[src/rtl/pe_fp_sched.sv]
// Scheduler for one pooled-conv PE: walks filter/row/col, tags in-flight windows,
// and buffers PE results in a first-word-fall-through FIFO under credit control.
module pe_fp_sched #(
    parameter int unsigned OUT_H        = 14,
    parameter int unsigned OUT_W        = 14,
    parameter int unsigned N_FILTER     = 64,
    parameter int unsigned PE_LATENCY   = 2,
    parameter int unsigned PINDEX_WIDTH = 2,
    parameter int unsigned FIFO_DEPTH   = PE_LATENCY + 2,
    parameter int unsigned RA_W         = $clog2(N_FILTER * OUT_H * OUT_W)
) (
    input  logic                        clk,
    input  logic                        rst,
    input  logic                        start,
    output logic                        busy,
    output logic                        done,
    output logic [$clog2(N_FILTER)-1:0] filt_idx,
    output logic [$clog2(OUT_H)-1:0]    win_row,
    output logic [$clog2(OUT_W)-1:0]    win_col,
    output logic                        pe_in_en,
    input  logic                        pe_data_out,
    input  logic [PINDEX_WIDTH-1:0]     pe_pindex,
    output logic                        res_valid,
    output logic                        res_data,
    output logic [PINDEX_WIDTH-1:0]     res_pindex,
    output logic [RA_W-1:0]             res_addr,
    input  logic                        res_ready
);

    localparam int unsigned FW  = $clog2(N_FILTER);
    localparam int unsigned RW  = $clog2(OUT_H);
    localparam int unsigned CLW = $clog2(OUT_W);
    localparam int unsigned PW  = $clog2(FIFO_DEPTH);
    localparam int unsigned CNW = $clog2(FIFO_DEPTH + 1);
    localparam int unsigned IW  = $clog2(PE_LATENCY + 1);
    localparam int unsigned SW  = CNW + 1;

    localparam logic [FW-1:0]  F_LAST = FW'(N_FILTER - 1);
    localparam logic [RW-1:0]  R_LAST = RW'(OUT_H - 1);
    localparam logic [CLW-1:0] C_LAST = CLW'(OUT_W - 1);

    typedef enum logic [1:0] {S_IDLE, S_RUN, S_DRAIN, S_DONE} state_t;

    state_t            state_q, state_d;
    logic              busy_q, busy_d;
    logic              done_q, done_d;
    logic              issue_q, issue_d;
    logic [FW-1:0]     filt_q, filt_d;
    logic [RW-1:0]     row_q, row_d;
    logic [CLW-1:0]    col_q, col_d;
    logic [RA_W-1:0]   addr_q, addr_d;

    logic              tag_v_q [PE_LATENCY];
    logic              tag_v_d [PE_LATENCY];
    logic [RA_W-1:0]   tag_a_q [PE_LATENCY];
    logic [RA_W-1:0]   tag_a_d [PE_LATENCY];
    logic [IW-1:0]     inflight_q, inflight_d;

    logic              mem_dat_q [FIFO_DEPTH];
    logic [PINDEX_WIDTH-1:0] mem_pix_q [FIFO_DEPTH];
    logic [RA_W-1:0]   mem_adr_q [FIFO_DEPTH];
    logic [PW-1:0]     wr_q, wr_d, rd_q, rd_d;
    logic [CNW-1:0]    count_q, count_d;

    logic              push, pop, last_win;
    logic [SW-1:0]     credit_sum;

    function automatic logic [PW-1:0] ptr_inc(input logic [PW-1:0] p);
        return (p == PW'(FIFO_DEPTH - 1)) ? '0 : p + 1'b1;
    endfunction

    always_comb begin
        push     = tag_v_q[PE_LATENCY-1];
        pop      = (count_q != '0) && res_ready;
        last_win = (filt_q == F_LAST) && (row_q == R_LAST) && (col_q == C_LAST);

        state_d = state_q;
        filt_d  = filt_q;
        row_d   = row_q;
        col_d   = col_q;
        addr_d  = addr_q;

        case (state_q)
            S_IDLE: begin
                if (start) begin
                    state_d = S_RUN;
                    filt_d  = '0;
                    row_d   = '0;
                    col_d   = '0;
                    addr_d  = '0;
                end
            end
            S_RUN: begin
                if (issue_q) begin
                    if (last_win) begin
                        state_d = S_DRAIN;
                    end else begin
                        addr_d = addr_q + 1'b1;
                        if (col_q == C_LAST) begin
                            col_d = '0;
                            if (row_q == R_LAST) begin
                                row_d  = '0;
                                filt_d = filt_q + 1'b1;
                            end else begin
                                row_d = row_q + 1'b1;
                            end
                        end else begin
                            col_d = col_q + 1'b1;
                        end
                    end
                end
            end
            S_DRAIN: begin
                if (inflight_q == '0 && count_q == '0) state_d = S_DONE;
            end
            default: state_d = S_IDLE;
        endcase

        // Occupancy as it will stand next cycle, so the registered issue strobe never oversubscribes the FIFO.
        credit_sum = SW'(inflight_q) + SW'(count_q) + SW'(issue_q) - SW'(pop);
        issue_d    = (state_d == S_RUN) && (credit_sum < SW'(FIFO_DEPTH));
        busy_d     = (state_d == S_RUN) || (state_d == S_DRAIN);
        done_d     = (state_d == S_DONE);

        inflight_d = inflight_q + IW'(issue_q) - IW'(push);
        tag_v_d[0] = issue_q;
        tag_a_d[0] = addr_q;
        for (int unsigned i = 1; i < PE_LATENCY; i++) begin
            tag_v_d[i] = tag_v_q[i-1];
            tag_a_d[i] = tag_a_q[i-1];
        end

        count_d = count_q + CNW'(push) - CNW'(pop);
        wr_d    = push ? ptr_inc(wr_q) : wr_q;
        rd_d    = pop  ? ptr_inc(rd_q) : rd_q;
    end

    always_ff @(posedge clk) begin
        if (rst) begin
            state_q    <= S_IDLE;
            busy_q     <= 1'b0;
            done_q     <= 1'b0;
            issue_q    <= 1'b0;
            filt_q     <= '0;
            row_q      <= '0;
            col_q      <= '0;
            addr_q     <= '0;
            inflight_q <= '0;
            wr_q       <= '0;
            rd_q       <= '0;
            count_q    <= '0;
            for (int unsigned i = 0; i < PE_LATENCY; i++) begin
                tag_v_q[i] <= 1'b0;
                tag_a_q[i] <= '0;
            end
            for (int unsigned i = 0; i < FIFO_DEPTH; i++) begin
                mem_dat_q[i] <= 1'b0;
                mem_pix_q[i] <= '0;
                mem_adr_q[i] <= '0;
            end
        end else begin
            state_q    <= state_d;
            busy_q     <= busy_d;
            done_q     <= done_d;
            issue_q    <= issue_d;
            filt_q     <= filt_d;
            row_q      <= row_d;
            col_q      <= col_d;
            addr_q     <= addr_d;
            inflight_q <= inflight_d;
            wr_q       <= wr_d;
            rd_q       <= rd_d;
            count_q    <= count_d;
            for (int unsigned i = 0; i < PE_LATENCY; i++) begin
                tag_v_q[i] <= tag_v_d[i];
                tag_a_q[i] <= tag_a_d[i];
            end
            if (push) begin
                mem_dat_q[wr_q] <= pe_data_out;
                mem_pix_q[wr_q] <= pe_pindex;
                mem_adr_q[wr_q] <= tag_a_q[PE_LATENCY-1];
            end
        end
    end

    always_ff @(posedge clk) begin
        if (!rst && push) assert (count_q != CNW'(FIFO_DEPTH));
    end

    assign busy       = busy_q;
    assign done       = done_q;
    assign pe_in_en   = issue_q;
    assign filt_idx   = filt_q;
    assign win_row    = row_q;
    assign win_col    = col_q;
    assign res_valid  = (count_q != '0);
    assign res_data   = mem_dat_q[rd_q];
    assign res_pindex = mem_pix_q[rd_q];
    assign res_addr   = mem_adr_q[rd_q];

endmodule

[config.mk]
export PLATFORM = asap7
export DESIGN_NAME = pe_fp_sched
export DESIGN_NICKNAME = d
export VERILOG_FILES = /design/src/rtl/pe_fp_sched.sv
export SDC_FILE = /design/constraint.sdc
export NUM_CORES = 1
export LEC_CHECK = 0
export BUFFER_PORTS_ARGS = -buffer_cell BUFx2_ASAP7_75t_R
export CAP_MARGIN = 10
export CORE_MARGIN = 1
export CORE_UTILIZATION = 25
export CORNER = BC
export CTS_BUF_LIST = BUFx2_ASAP7_75t_R BUFx4_ASAP7_75t_R BUFx8_ASAP7_75t_R
export CTS_CLUSTER_SIZE = 25
export DETAILED_ROUTE_END_ITERATION = 7
export PLACE_DENSITY = 0.52
export RECOVER_POWER = 100
export SETUP_SLACK_MARGIN = 15.0
export SLEW_MARGIN = 20
export SYNTH_ARGS = -nofsm -noshare
export SYNTH_HDL_FRONTEND = slang
export SYNTH_SLANG_ARGS = --single-unit
[constraint.sdc]
# times in ps, capacitances in fF
create_clock -name clk -period 640 [get_ports clk]
set_input_delay 32 -clock clk [delete_from_list [all_inputs] [get_ports clk]]
set_output_delay 32 -clock clk [all_outputs]
set_load 1 [all_outputs]
**Yosys cells after proc, flatten, opt, wreduce, memory -nomap -nowiden**

Memory sizes are Yosys's and may differ from the RTL's. A register that Yosys moved wholly into a read port is not among the register bits.
Cells that the tools add are included.

- Register bits after elaboration: 42
- RAM bits: 98
- Input port bits: 7
- Output and inout port bits: 35
- Memories kept: 5

- Add/subtract/negate cells: 13
- $lt $le $gt $ge: 1
- Equality and inequality tests: 15
- Mux-type cells: 52
- Bitwise gates (word level): 4
- Reduce and logical (&&, ||, !) cells: 17

Memory list:

| name | depth | width | read ports | clocked after memory_dff | wr ports | RTL line | text |
|---|---|---|---|---|---|---|---|
| mem_adr_q | 4 | 14 | 1 | 1 | 4 | 61 | `logic [RA_W-1:0] mem_adr_q [FIFO_DEPTH];` |
| tag_a_q | 2 | 14 | 2 | 0 | 2 | 55 | `logic [RA_W-1:0] tag_a_q [PE_LATENCY];` |
| mem_pix_q | 4 | 2 | 1 | 1 | 4 | 60 | `logic [PINDEX_WIDTH-1:0] mem_pix_q [FIFO_DEPTH];` |
| mem_dat_q | 4 | 1 | 1 | 1 | 4 | 59 | `logic mem_dat_q [FIFO_DEPTH];` |
| tag_v_q | 2 | 1 | 2 | 0 | 2 | 53 | `logic tag_v_q [PE_LATENCY];` |

Operators by type and width:

| kind | count |
|---|---|
| $mux 14 | 6 |
| $mux 2 | 16 |
| $mux 4 | 8 |
| $mux 6 | 5 |
| $pmux 14 s2 | 1 |
| $pmux 4 s2 | 2 |
| $add 14x1->14 const B | 1 |
| $reduce_or 14->1 | 1 |
| $mux 1 | 12 |
| $pmux 6 s2 | 1 |
| $eq 2x2->1 const B | 5 |
| $ne 2x2->1 const B | 5 |
| $add 4x1->4 const B | 2 |
| $eq 4x4->1 const B | 2 |
| $add 6x1->6 const B | 1 |
| $eq 6x6->1 const B | 1 |
| $pmux 2 s3 | 1 |
| $reduce_and 6->1 | 1 |
| $logic_and 1x1->1 | 5 |
| $reduce_and 5->1 | 1 |
| $add 2x1->2 const B | 2 |
| $add 2x3->4 | 1 |
| $add 4x1->4 | 1 |
| $eq 2x1->1 const B | 2 |
| 15 further kinds | 19 |

**Longest topological paths before layout**

Gate-level depths: netlist of the first run.

- Depth after elaboration: 8
- Depth in mapped cells: 8

**Worst setup path after synthesis of the first run**

No wires, ideal clock.

- Path type: register to register
- Start: reg count_q[1]
- End: reg count_q[2]
- Arrival time: 218.8 ps
- Data required time: 625.0 ps
- Setup slack: 406.2 ps
- Cell stages (with the launch flop): 9
- Period minus slack after synthesis: 233.8 ps
- Path through: DFFHQNx1 > NAND3x1 > AND2x2 > XNOR2x2 > NOR2x1 > FAx1 > XNOR2x2 > XNOR2x2 > AND2x2

- Word-level cells in the longest chain between the ends: 3
- Elaborated cells between the ends (all ways): 4
- Classes of those cells: add/sub: 2; reduce/logical: 2

Ends and longest elaborated chain:

| what | RTL line | text |
|---|---|---|
| from (decl) | 63 | `logic [CNW-1:0] count_q, count_d;` |
| from (signal assigned) | 173 | `count_q <= count_d;` |
| $reduce_bool 3->1 | n/a |  |
| named net res_valid | 23 | `output logic res_valid,` |
| $logic_and 1x1->1 | 74 | `pop = (count_q != '0) && res_ready;` |
| $sub 3x1->3 | 133 | `count_d = count_q + CNW'(push) - CNW'(pop);` |

The timed path passes the listed nets, and every way through them passes these cells.
A chain may end at the register's enable or synchronous reset.

==> flow_summary.ini, run 1 <==
[worst_setup_path]
crit_fanout = 68
start_kind = register
crit_required_ps = 608
crit_type = reg2out
worst_setup_path_end_kind = output pin
crit_arrival_ps = 380

[cts]
postCtsSetupRepairBufs = 0
cts_buffers = 17
htree_num_levels = 4
clk_latency_ps = 59
ctsResizeCount = 0
ctsHoldBuffers = 5
clock_sinks = 142
cts_max_path_buffers = 2
cts.clk_slew.worst_paths_ps = 15
root_buffer = BUFx4
cts_tree = done

[drt]
wl_m3_microns = 785
first_iter_violations = 203
antenna_left = 0
vias = 5884
m2_length_microns = 831
wl_per_cell_microns = 1.98
drt_pass1_iterations = 4
drc_errors = 0
wl_m4_microns = 89
viasPerCell = 6.68
maxUsedRoutingLayer = M5
routed_wirelength_mm = 1.74

[pwr]
p_leak_nw = 61.9
vdd.ir_drop.worst_v = 0.00201
p_per_area_nw_per_um2 = 7910

[timing]
skew_ps = 4.38
drv_slew = 69
fin_crit_sh = 0.644
period_minus_slack_ps = 412
setup_viol = 0
hold_viol = 0
worst_pin_slew_ps = 431
max_freq_mhz = 2430
rsz0062_at_grt = no
setup_tns_ps = 0
slew_headroom = -0.347

[grt]
grt-ovfl-total = 0
grt_pass1_vias = 5404
grt_pass1_wl_mm = 2.76
track_usage = 0.0474
grt_max_degree = 69

[floorplan]
die_h_microns = 21.3
start_util = 0.252
die_x_microns = 21.3
die_area_sq_um = 452
num_rows = 71
core_area_sq_um = 369
io_pins = 42

[logic_synthesis]
yosysUniqueCellTypes = 33
synth_top_flop_cell = DFFHQNx1
syn_nets = 714
async_flop_share = 0
synth-seq-area-share = 0.446
yosysWarningCount = 1
netlist_area_sq_um = 92.9
synth-seq-cells = 142
synth_area_per_cell_sq_um = 0.132
synth_cells = 706

[place]
dpl_cell_area_sq_um = 96.5
port_buffers = 41
finalWeightedCongestion = 0.521
dp_hpwl_mm = 1.18

[finish]
fin_nets = 734
regArea_sq_um = 41.4
area_growth_pct = 9.70
nFillCells = 1641
multiInputGateArea_sq_um = 44.7
diodes = 0
drive_above_1_share = 0.230
postLayoutCellArea_sq_um = 102

[run_status]
outcome = finished with violations
violations = max-capacitance violations, max-slew violations

[job]
max_cap_viol_count = 1

[min_path]
hp-class = in2reg
[cells in the mapped netlist, drive strengths merged (11+ instances only)]
| master | n | area [sq um] |
|---|---|---|
| AND2 | 12 | 1.05 |
| AND3 | 23 | 2.01 |
| AO21 | 62 | 5.42 |
| BUF | 48 | 3.57 |
| DFFHQN | 142 | 41.4 |
| INV | 72 | 3.15 |
| NAND2 | 26 | 2.27 |
| NOR2 | 64 | 5.60 |
| OA21 | 17 | 1.74 |
| OA211 | 29 | 3.38 |
| OAI21 | 73 | 8.51 |
| OR2 | 11 | 0.991 |
| OR3 | 76 | 6.74 |
| OR4 | 11 | 1.18 |
[path summary, 6_finish.rpt]
path	startpoint	endpoint	slack, ps	cells after the start
setup / recovery	register	res_addr[7]	228	3
hold / removal	pe_data_out	mem_dat_q[0]$_SDFFCE_PN0P_	4	3
setup reg to reg	addr_q[0]$_SDFFE_PP0P_	addr_q[11]$_SDFFE_PP0P_	398	5
hold reg to reg	tag_a_q[0][11]$_SDFF_PP0_	tag_a_q[0][25]$_SDFF_PP0_	29	1
[critical path, cell delays in order (launching register included)]
cell and delay [ps]:
DFFHQNx1 180, OA211x2 76, AO21x1 18, BUFx2 15
[final cells by class]
type / instances / area share
repair buffers: 49 / 0.0351
flip-flops and latches: 142 / 0.406
clock inverters: 13 / 0.0172
multi-input cells: 444 / 0.439
inverters: 72 / 0.0309
clock buffers: 19 / 0.0309
well taps: 142 / 0.0406
[kinds of logic (layout without fill, tap and decap cells)]
group                      count (synthesis)  count (layout)  share of synthesized area
AOI/OAI and AO/OA                        195             195                      0.228
xor gates and xnor gates                  10              10                     0.0173
adders and majority gates                  2               2                    0.00361
buffers and inverters                    120             153                     0.0724
DFF                                      142             142                      0.446
and+or+nand+nor                          237             237                      0.233
[metal layers]
metal	vias up	track usage
M1	2434	-
M2	3227	0.120
M3	190	0.0842
M4	33	0.0150
M5	0	0.0135
M6	0	0
M7	-	0
[layout by cell type (no fill, tap or decap)]
master,count
AOI21x1,8
INVx2,1
AND2x2,12
NOR3x1,2
OA21x2,17
INVx4,2
MAJx2,1
OR3x1,74
OA31x2,1
INVx6,4
INVx3,2
BUFx4,1
CKINVDCx6p67,2
NOR2x1,64
AND4x1,2
FAx1,1
AOI211x1,1
NAND2x1,26
XOR2x2,2
OR4x2,3
AO31x2,3
AO32x1,1
INVx5,2
AND3x1,23
AO21x1,62
OR5x1,4
OA211x2,29
OR4x1,8
INVx1,72
BUFx2,50
OAI21x1,73
NAND3x1,1
OR3x4,2
OR2x2,10
BUFx8,17
XNOR2x2,8
AND5x1,5
DFFHQNx1,142
OR2x4,1
[stage by stage]
step	power [mW]	hold slack, ps	setup WS [ps]	cells	util
after floorplan	0.509	32.8	406	706	-
after global routing	0.829	0.681	210	881	0.276
final	0.806	3.67	228	881	0.276
after CTS	0.810	0.708	318	879	0.276
after global placement	0.522	32.9	345	842	0.262
after detailed placement	0.522	33.0	349	842	0.262
[report_power, final]
part / total (mW) / switching, mW / internal [mW]
Sequential: 0.385 / 0.0296 / 0.355
Combinational: 0.129 / 0.0567 / 0.0721
Clock: 0.292 / 0.150 / 0.142
[flip-flops by register name, summed over array words and instances, names as in the netlist, named ones only]
signal,count
mem_adr_q,56
tag_a_q,28
addr_q,14
mem_pix_q,8
filt_idx,6
mem_dat_q,4
win_col,4
win_row,4
count_q,3
inflight_q,2
rd_q,2
state_q,2
tag_v_q,2
wr_q,2
busy,1
done,1
pe_in_en,1
Note: power is estimated with default switching activity, not from simulation.
==> run 2: changes to the inputs <==
PLACE_DENSITY = 0.53   (was 0.52)
clock period = 360 ps   (was 640 ps; I/O delays follow)
==> run 2 against run 1 <==
Net effect: the run still ends with max-capacitance violations, max-slew violations unresolved; setup slack worse by 160 ps; clock skew grew 0.60 ps; clock power grew 74%; largest power group unchanged.
==> flow_summary.ini, run 2 (synthesis results as in run 1) <==
[cts]
ctsResizeCount = 0
cts_max_path_buffers = 2
htree_num_levels = 4
clock_sinks = 142
cts_buffers = 17
cts_tree = done
root_buffer = BUFx4
cts.clk_slew.worst_paths_ps = 15
clk_latency_ps = 59

[pwr]
pwr-share-clk = 0.358
vdd.ir_drop.worst_v = 0.00398
seqPwrFrac = 0.469
p_per_area_nw_per_um2 = 13800
p_int_mw = 1.01
switching_share = 0.287
p_leak_nw = 62.9
p_comb_frac = 0.173
switchingPower_mw = 0.407

[worst_setup_path]
crit_required_ps = 415
crit_fanout = 97
worst_setup_path_end_kind = register
max_stage_delay_ps = 124
crit_arrival_ps = 343
cp_slowest_cell = BUFx2
path_cells = BUFx2 > BUFx2 > INVx1 > OA21x2 > OA211x2
start_kind = input port
crit_type = in2reg
cp_common_cell = BUFx2

[finish]
nFillCells = 1616
top_register = mem_adr_q
multiInputGateArea_sq_um = 44.7
instances_no_fill = 893
largest_reg_flops = 56
final_cell_mix = 141 x DFFHQNx1, 74 x OR3x1, 73 x OAI21x1
drive_above_1_share = 0.245
regArea_sq_um = 41.4
diodes = 0
area_growth_pct = 10.5
final_common_cell = DFFHQNx1
reg_top3 = mem_adr_q x56, tag_a_q x28, addr_q x14
fin_nets = 747
utilization = 0.278

[timing]
layout_setup_ws_ps = 72.0
worst_pin_slew_ps = 342
max_freq_mhz = 3470
hold_viol = 0
drv_slew = 98
period_minus_slack_ps = 288
setup_viol = 0
skew_ps = 4.98
setup_tns_ps = 0
slew_headroom = -0.0702
fin_crit_sh = 0.800
rsz0062_at_grt = no

[grt]
grt_pass1_vias = 5293
grt_pass1_wl_mm = 2.77
grt_max_degree = 98
track_usage = 0.0476
grt-ovfl-total = 0

[drt]
viasPerCell = 6.66
drt_pass1_iterations = 4
vias = 5945
first_iter_violations = 145
wl_per_cell_microns = 1.96
antenna_left = 0
routed_wirelength_mm = 1.75
drc_errors = 0

[floorplan]
die_x_microns = 21.3
die_area_sq_um = 452
io_pins = 42
start_util = 0.252
num_rows = 71
core_area_sq_um = 369
die_h_microns = 21.3

[place]
post-place-ws_ps = 121
finalWeightedCongestion = 0.529
port_buffers = 41
dp_hpwl_mm = 1.13
placed_cells = 846

[run_status]
outcome = finished with violations
violations = max-capacitance violations, max-slew violations

[job]
max_cap_viol_count = 1

[min_path]
hp-class = in2reg
==> run 2: cell count changes in the layout (fill, tap and decap cells not counted) <==
cell	change
DFFHQNx2	+1
BUFx6f	+1
INVx5	+2
INVx2	-1
INVx4	-1
OR5x1	-1
BUFx8	+1
CKINVDCx6p67	-1
INVx6	-3
INVx3	+2
BUFx2	+12
OR5x2	+1
DFFHQNx1	-1
==> run 2: what timing repair did <==
item	CTS	global route
endpoints found under the hold margin	16	4
setup buffers	0	0
hold buffers	14	2
==> run 2: power by group through the flow <==
| stage | sequential, mW | clock, mW | combinational, mW |
|---|---|---|---|
| CTS | 0.667 | 0.517 | 0.248 |
| floorplan | 0.671 | 0 | 0.234 |
| global placement | 0.686 | 0 | 0.245 |
| global route | 0.668 | 0.535 | 0.259 |
| finish | 0.666 | 0.509 | 0.245 |
| detailed placement | 0.686 | 0 | 0.244 |
==> run 2: through the flow <==
| step | hold slack [ps] | power, mW | cell area (sq um) |
|---|---|---|---|
| finish | 3.37 | 1.42 | 103 |
| global route | -0.224 | 1.46 | 103 |
| CTS | 0.139 | 1.43 | 103 |
| detailed placement | 33.1 | 0.930 | 97.0 |
| global placement | 33.1 | 0.931 | 97.0 |
| floorplan | 21.6 | 0.905 | 92.9 |
==> run 2: layer usage <==
metal / share of wire / up-vias / global-route usage / wire (microns)
M7: 0 / - / 0 / 0
M3: 0.47 / 215 / 0.0894 / 820
M5: 0.014 / 0 / 0.00962 / 24
M4: 0.062 / 27 / 0.0163 / 108
M1: - / 2459 / - / -
M6: 0 / 0 / 0 / 0
M2: 0.46 / 3244 / 0.117 / 799
==> run 2: worst max-delay path, delay by kind of cell <==
| kind | cells | cell delay (ps) |
|---|---|---|
| AO/OA/AOI/OAI | 2 | 69 |
| buffers and inverters | 3 | 241 |
==> run 2: path summary, 6_finish.rpt <==
check,cells past startpoint,end,slack [ps],start
hold / removal,4,mem_dat_q[3]$_DFFE_PP_,3,rst
setup / recovery,5,win_row[1]$_SDFFE_PP0P_,72,rst
hold reg to reg,1,tag_a_q[0][27]$_SDFF_PP0_,30,tag_a_q[0][13]$_SDFF_PP0_
setup reg to reg,8,count_q[2]$_SDFF_PP0_,123,count_q[1]$_SDFF_PP0_
==> run 2: final cells by class <==
type                       count  area share
multi-input combinational    444       0.436
sequential                   142       0.404
timing repair buffer          62      0.0448
tap                          142      0.0404
clock buffer                  20      0.0324
inverter                      72      0.0307
clock inverter                11      0.0122
==> run 3: changes to the inputs <==
PLACE_DENSITY = 0.52   (was 0.53)
clock period = 300 ps   (was 360 ps; I/O delays follow)
==> run 3 against run 2 <==
Net effect: the flow now finishes without violations; die area did not move; flip-flop and latch count stayed put; setup slack worse by 36 ps; core utilization about the same; clock-buffer cell count decreased by 1; wire length increased by 0.68%; design area grew 0.10%; combinational power increased by 21%; sequential power is 20% higher; global-route usage hardly changed; clock power grew 16%; highest routed layer unchanged.
==> flow_summary.ini, run 3 (synthesis results as in run 1) <==
[floorplan]
die_area_sq_um = 452
die_h_microns = 21.3
die_x_microns = 21.3
start_util = 0.252
core_area_sq_um = 369
io_pins = 42
num_rows = 71

[worst_setup_path]
crit_arrival_ps = 249
start_kind = register
ff2ff_setup_slack_ps = 65
crit_required_ps = 285
worst_setup_path_end_kind = output pin
crit_fanout = 22
worstReg2RegEnd = count_q[2]$_SDFF_PP0_
r2r-start = count_q[1]$_SDFF_PP0_
crit_type = reg2out
r2r_cells = 8
critPathCapture = res_addr[11]

[drt]
viasPerCell = 6.57
wl_per_cell_microns = 1.97
drc_errors = 0
wl_m3_microns = 841
drt_pass1_iterations = 2
m2_length_microns = 814
vias = 5889
first_iter_violations = 180
antenna_left = 0
wl_m4_microns = 81
routed_wirelength_mm = 1.77

[finish]
fin_nets = 750
top_register = mem_adr_q
diodes = 0
final_common_cell = DFFHQNx1
instances_no_fill = 896
largest_reg_flops = 56
final_cell_mix = 141 x DFFHQNx1, 74 x OR3x1, 73 x OAI21x1
utilization = 0.279
nFillCells = 1634
area_growth_pct = 10.6
reg_top3 = mem_adr_q x56, tag_a_q x28, addr_q x14
drive_above_1_share = 0.248

[timing]
drv_slew = 0
hold_viol = 0
max_freq_mhz = 3790
rsz0062_at_grt = no
setup_tns_ps = 0
skew_ps = 4.29
whs_ps = 3.75
fin_crit_sh = 0.879
setup_viol = 0
slew_headroom = 0.432
layout_setup_ws_ps = 36.2
period_minus_slack_ps = 264
worst_pin_slew_ps = 182

[grt]
grt_max_degree = 49
grt_pass1_wl_mm = 2.77
track_usage = 0.0478
grt_pass1_vias = 5387
grt-ovfl-total = 0

[cts]
clock_sinks = 142
root_buffer = BUFx4
cts_buffers = 17
clk_latency_ps = 58
cts_tree = done
ctsHoldBuffers = 16
cts.clk_slew.worst_paths_ps = 14
ctsResizeCount = 0
postCtsSetupRepairBufs = 0
htree_num_levels = 4
cts_max_path_buffers = 2

[pwr]
p_per_area_nw_per_um2 = 16400
switchingPower_mw = 0.487
vdd.ir_drop.worst_v = 0.00411
p_int_mw = 1.20
p_comb_frac = 0.176
p_leak_nw = 63.0
pwr-share-clk = 0.351
seqPwrFrac = 0.473
switching_share = 0.288

[job]
max_cap_viol_count = 0

[place]
finalWeightedCongestion = 0.525
placed_cells = 849
post-place-ws_ps = 60.5
dp_hpwl_mm = 1.15
port_buffers = 41

[run_status]
outcome = complete, no violations

[min_path]
hp-class = in2reg
[run 3: cell types whose count changed in the layout (fill, tap and decap cells not counted), sizes merged]
cell | previous run | this run
BUF | 82 | 84
INV | 82 | 83
[run 3: worst min path at each step]
stage          slack [ps]                startpoint                    endpoint  cells past startpoint
6_report                4                     start             busy$_SDFF_PP0_                      5
5_1_grt                 2                     start             busy$_SDFF_PP0_                      5
4_1_cts                 2                     start             busy$_SDFF_PP0_                      5
3_5_place_dp           33  tag_a_q[0][1]$_SDFF_PP0_   tag_a_q[0][15]$_SDFF_PP0_                      1
3_3_place_gp           33  tag_a_q[0][2]$_SDFF_PP0_   tag_a_q[0][16]$_SDFF_PP0_                      1
2_1_floorplan          19               pe_data_out  mem_dat_q[0]$_SDFFCE_PN0P_                      1
[run 3: area by class of cell]
cell class	instances	area [sq um]	share of cell area
clock buffer	19	3.15	0.0307
clock inverter	12	1.28	0.0125
multi-input combinational	444	44.7	0.435
inverter	72	3.15	0.0307
tap	142	4.14	0.0403
timing repair buffer	65	4.84	0.0471
sequential	142	41.4	0.403
[run 3: power by group through the flow]
stage | Sequential [mW] | Combinational (mW) | Clock, mW
final | 0.799 | 0.297 | 0.592
after global routing | 0.801 | 0.311 | 0.625
after CTS | 0.800 | 0.301 | 0.602
after detailed placement | 0.823 | 0.295 | 0
after global placement | 0.823 | 0.296 | 0
after floorplan | 0.805 | 0.281 | 0
[run 3: metal layers]
| layer | track usage | up-vias | share of wire |
|---|---|---|---|
| M6 | 0 | 0 | 0 |
| M3 | 0.0915 | 162 | 0.48 |
| M7 | 0 | - | 0 |
| M5 | 0.0113 | 0 | 0.016 |
| M4 | 0.0153 | 30 | 0.046 |
| M2 | 0.115 | 3232 | 0.46 |
| M1 | - | 2465 | - |
[run 3: critical path, cell delays in order (launching register included)]
cell      delay [ps]
DFFHQNx2          76
BUFx3             39
NAND2x1            8
OA211x2           27
AO21x1            17
BUFx2             14
[run 3: stage by stage]
| step | power [mW] | instance area [sq um] |
|---|---|---|
| after floorplan | 1.09 | 92.9 |
| after global placement | 1.12 | 97.2 |
| after detailed placement | 1.12 | 97.2 |
| after CTS | 1.70 | 103 |
| after global routing | 1.74 | 103 |
| final | 1.69 | 103 |
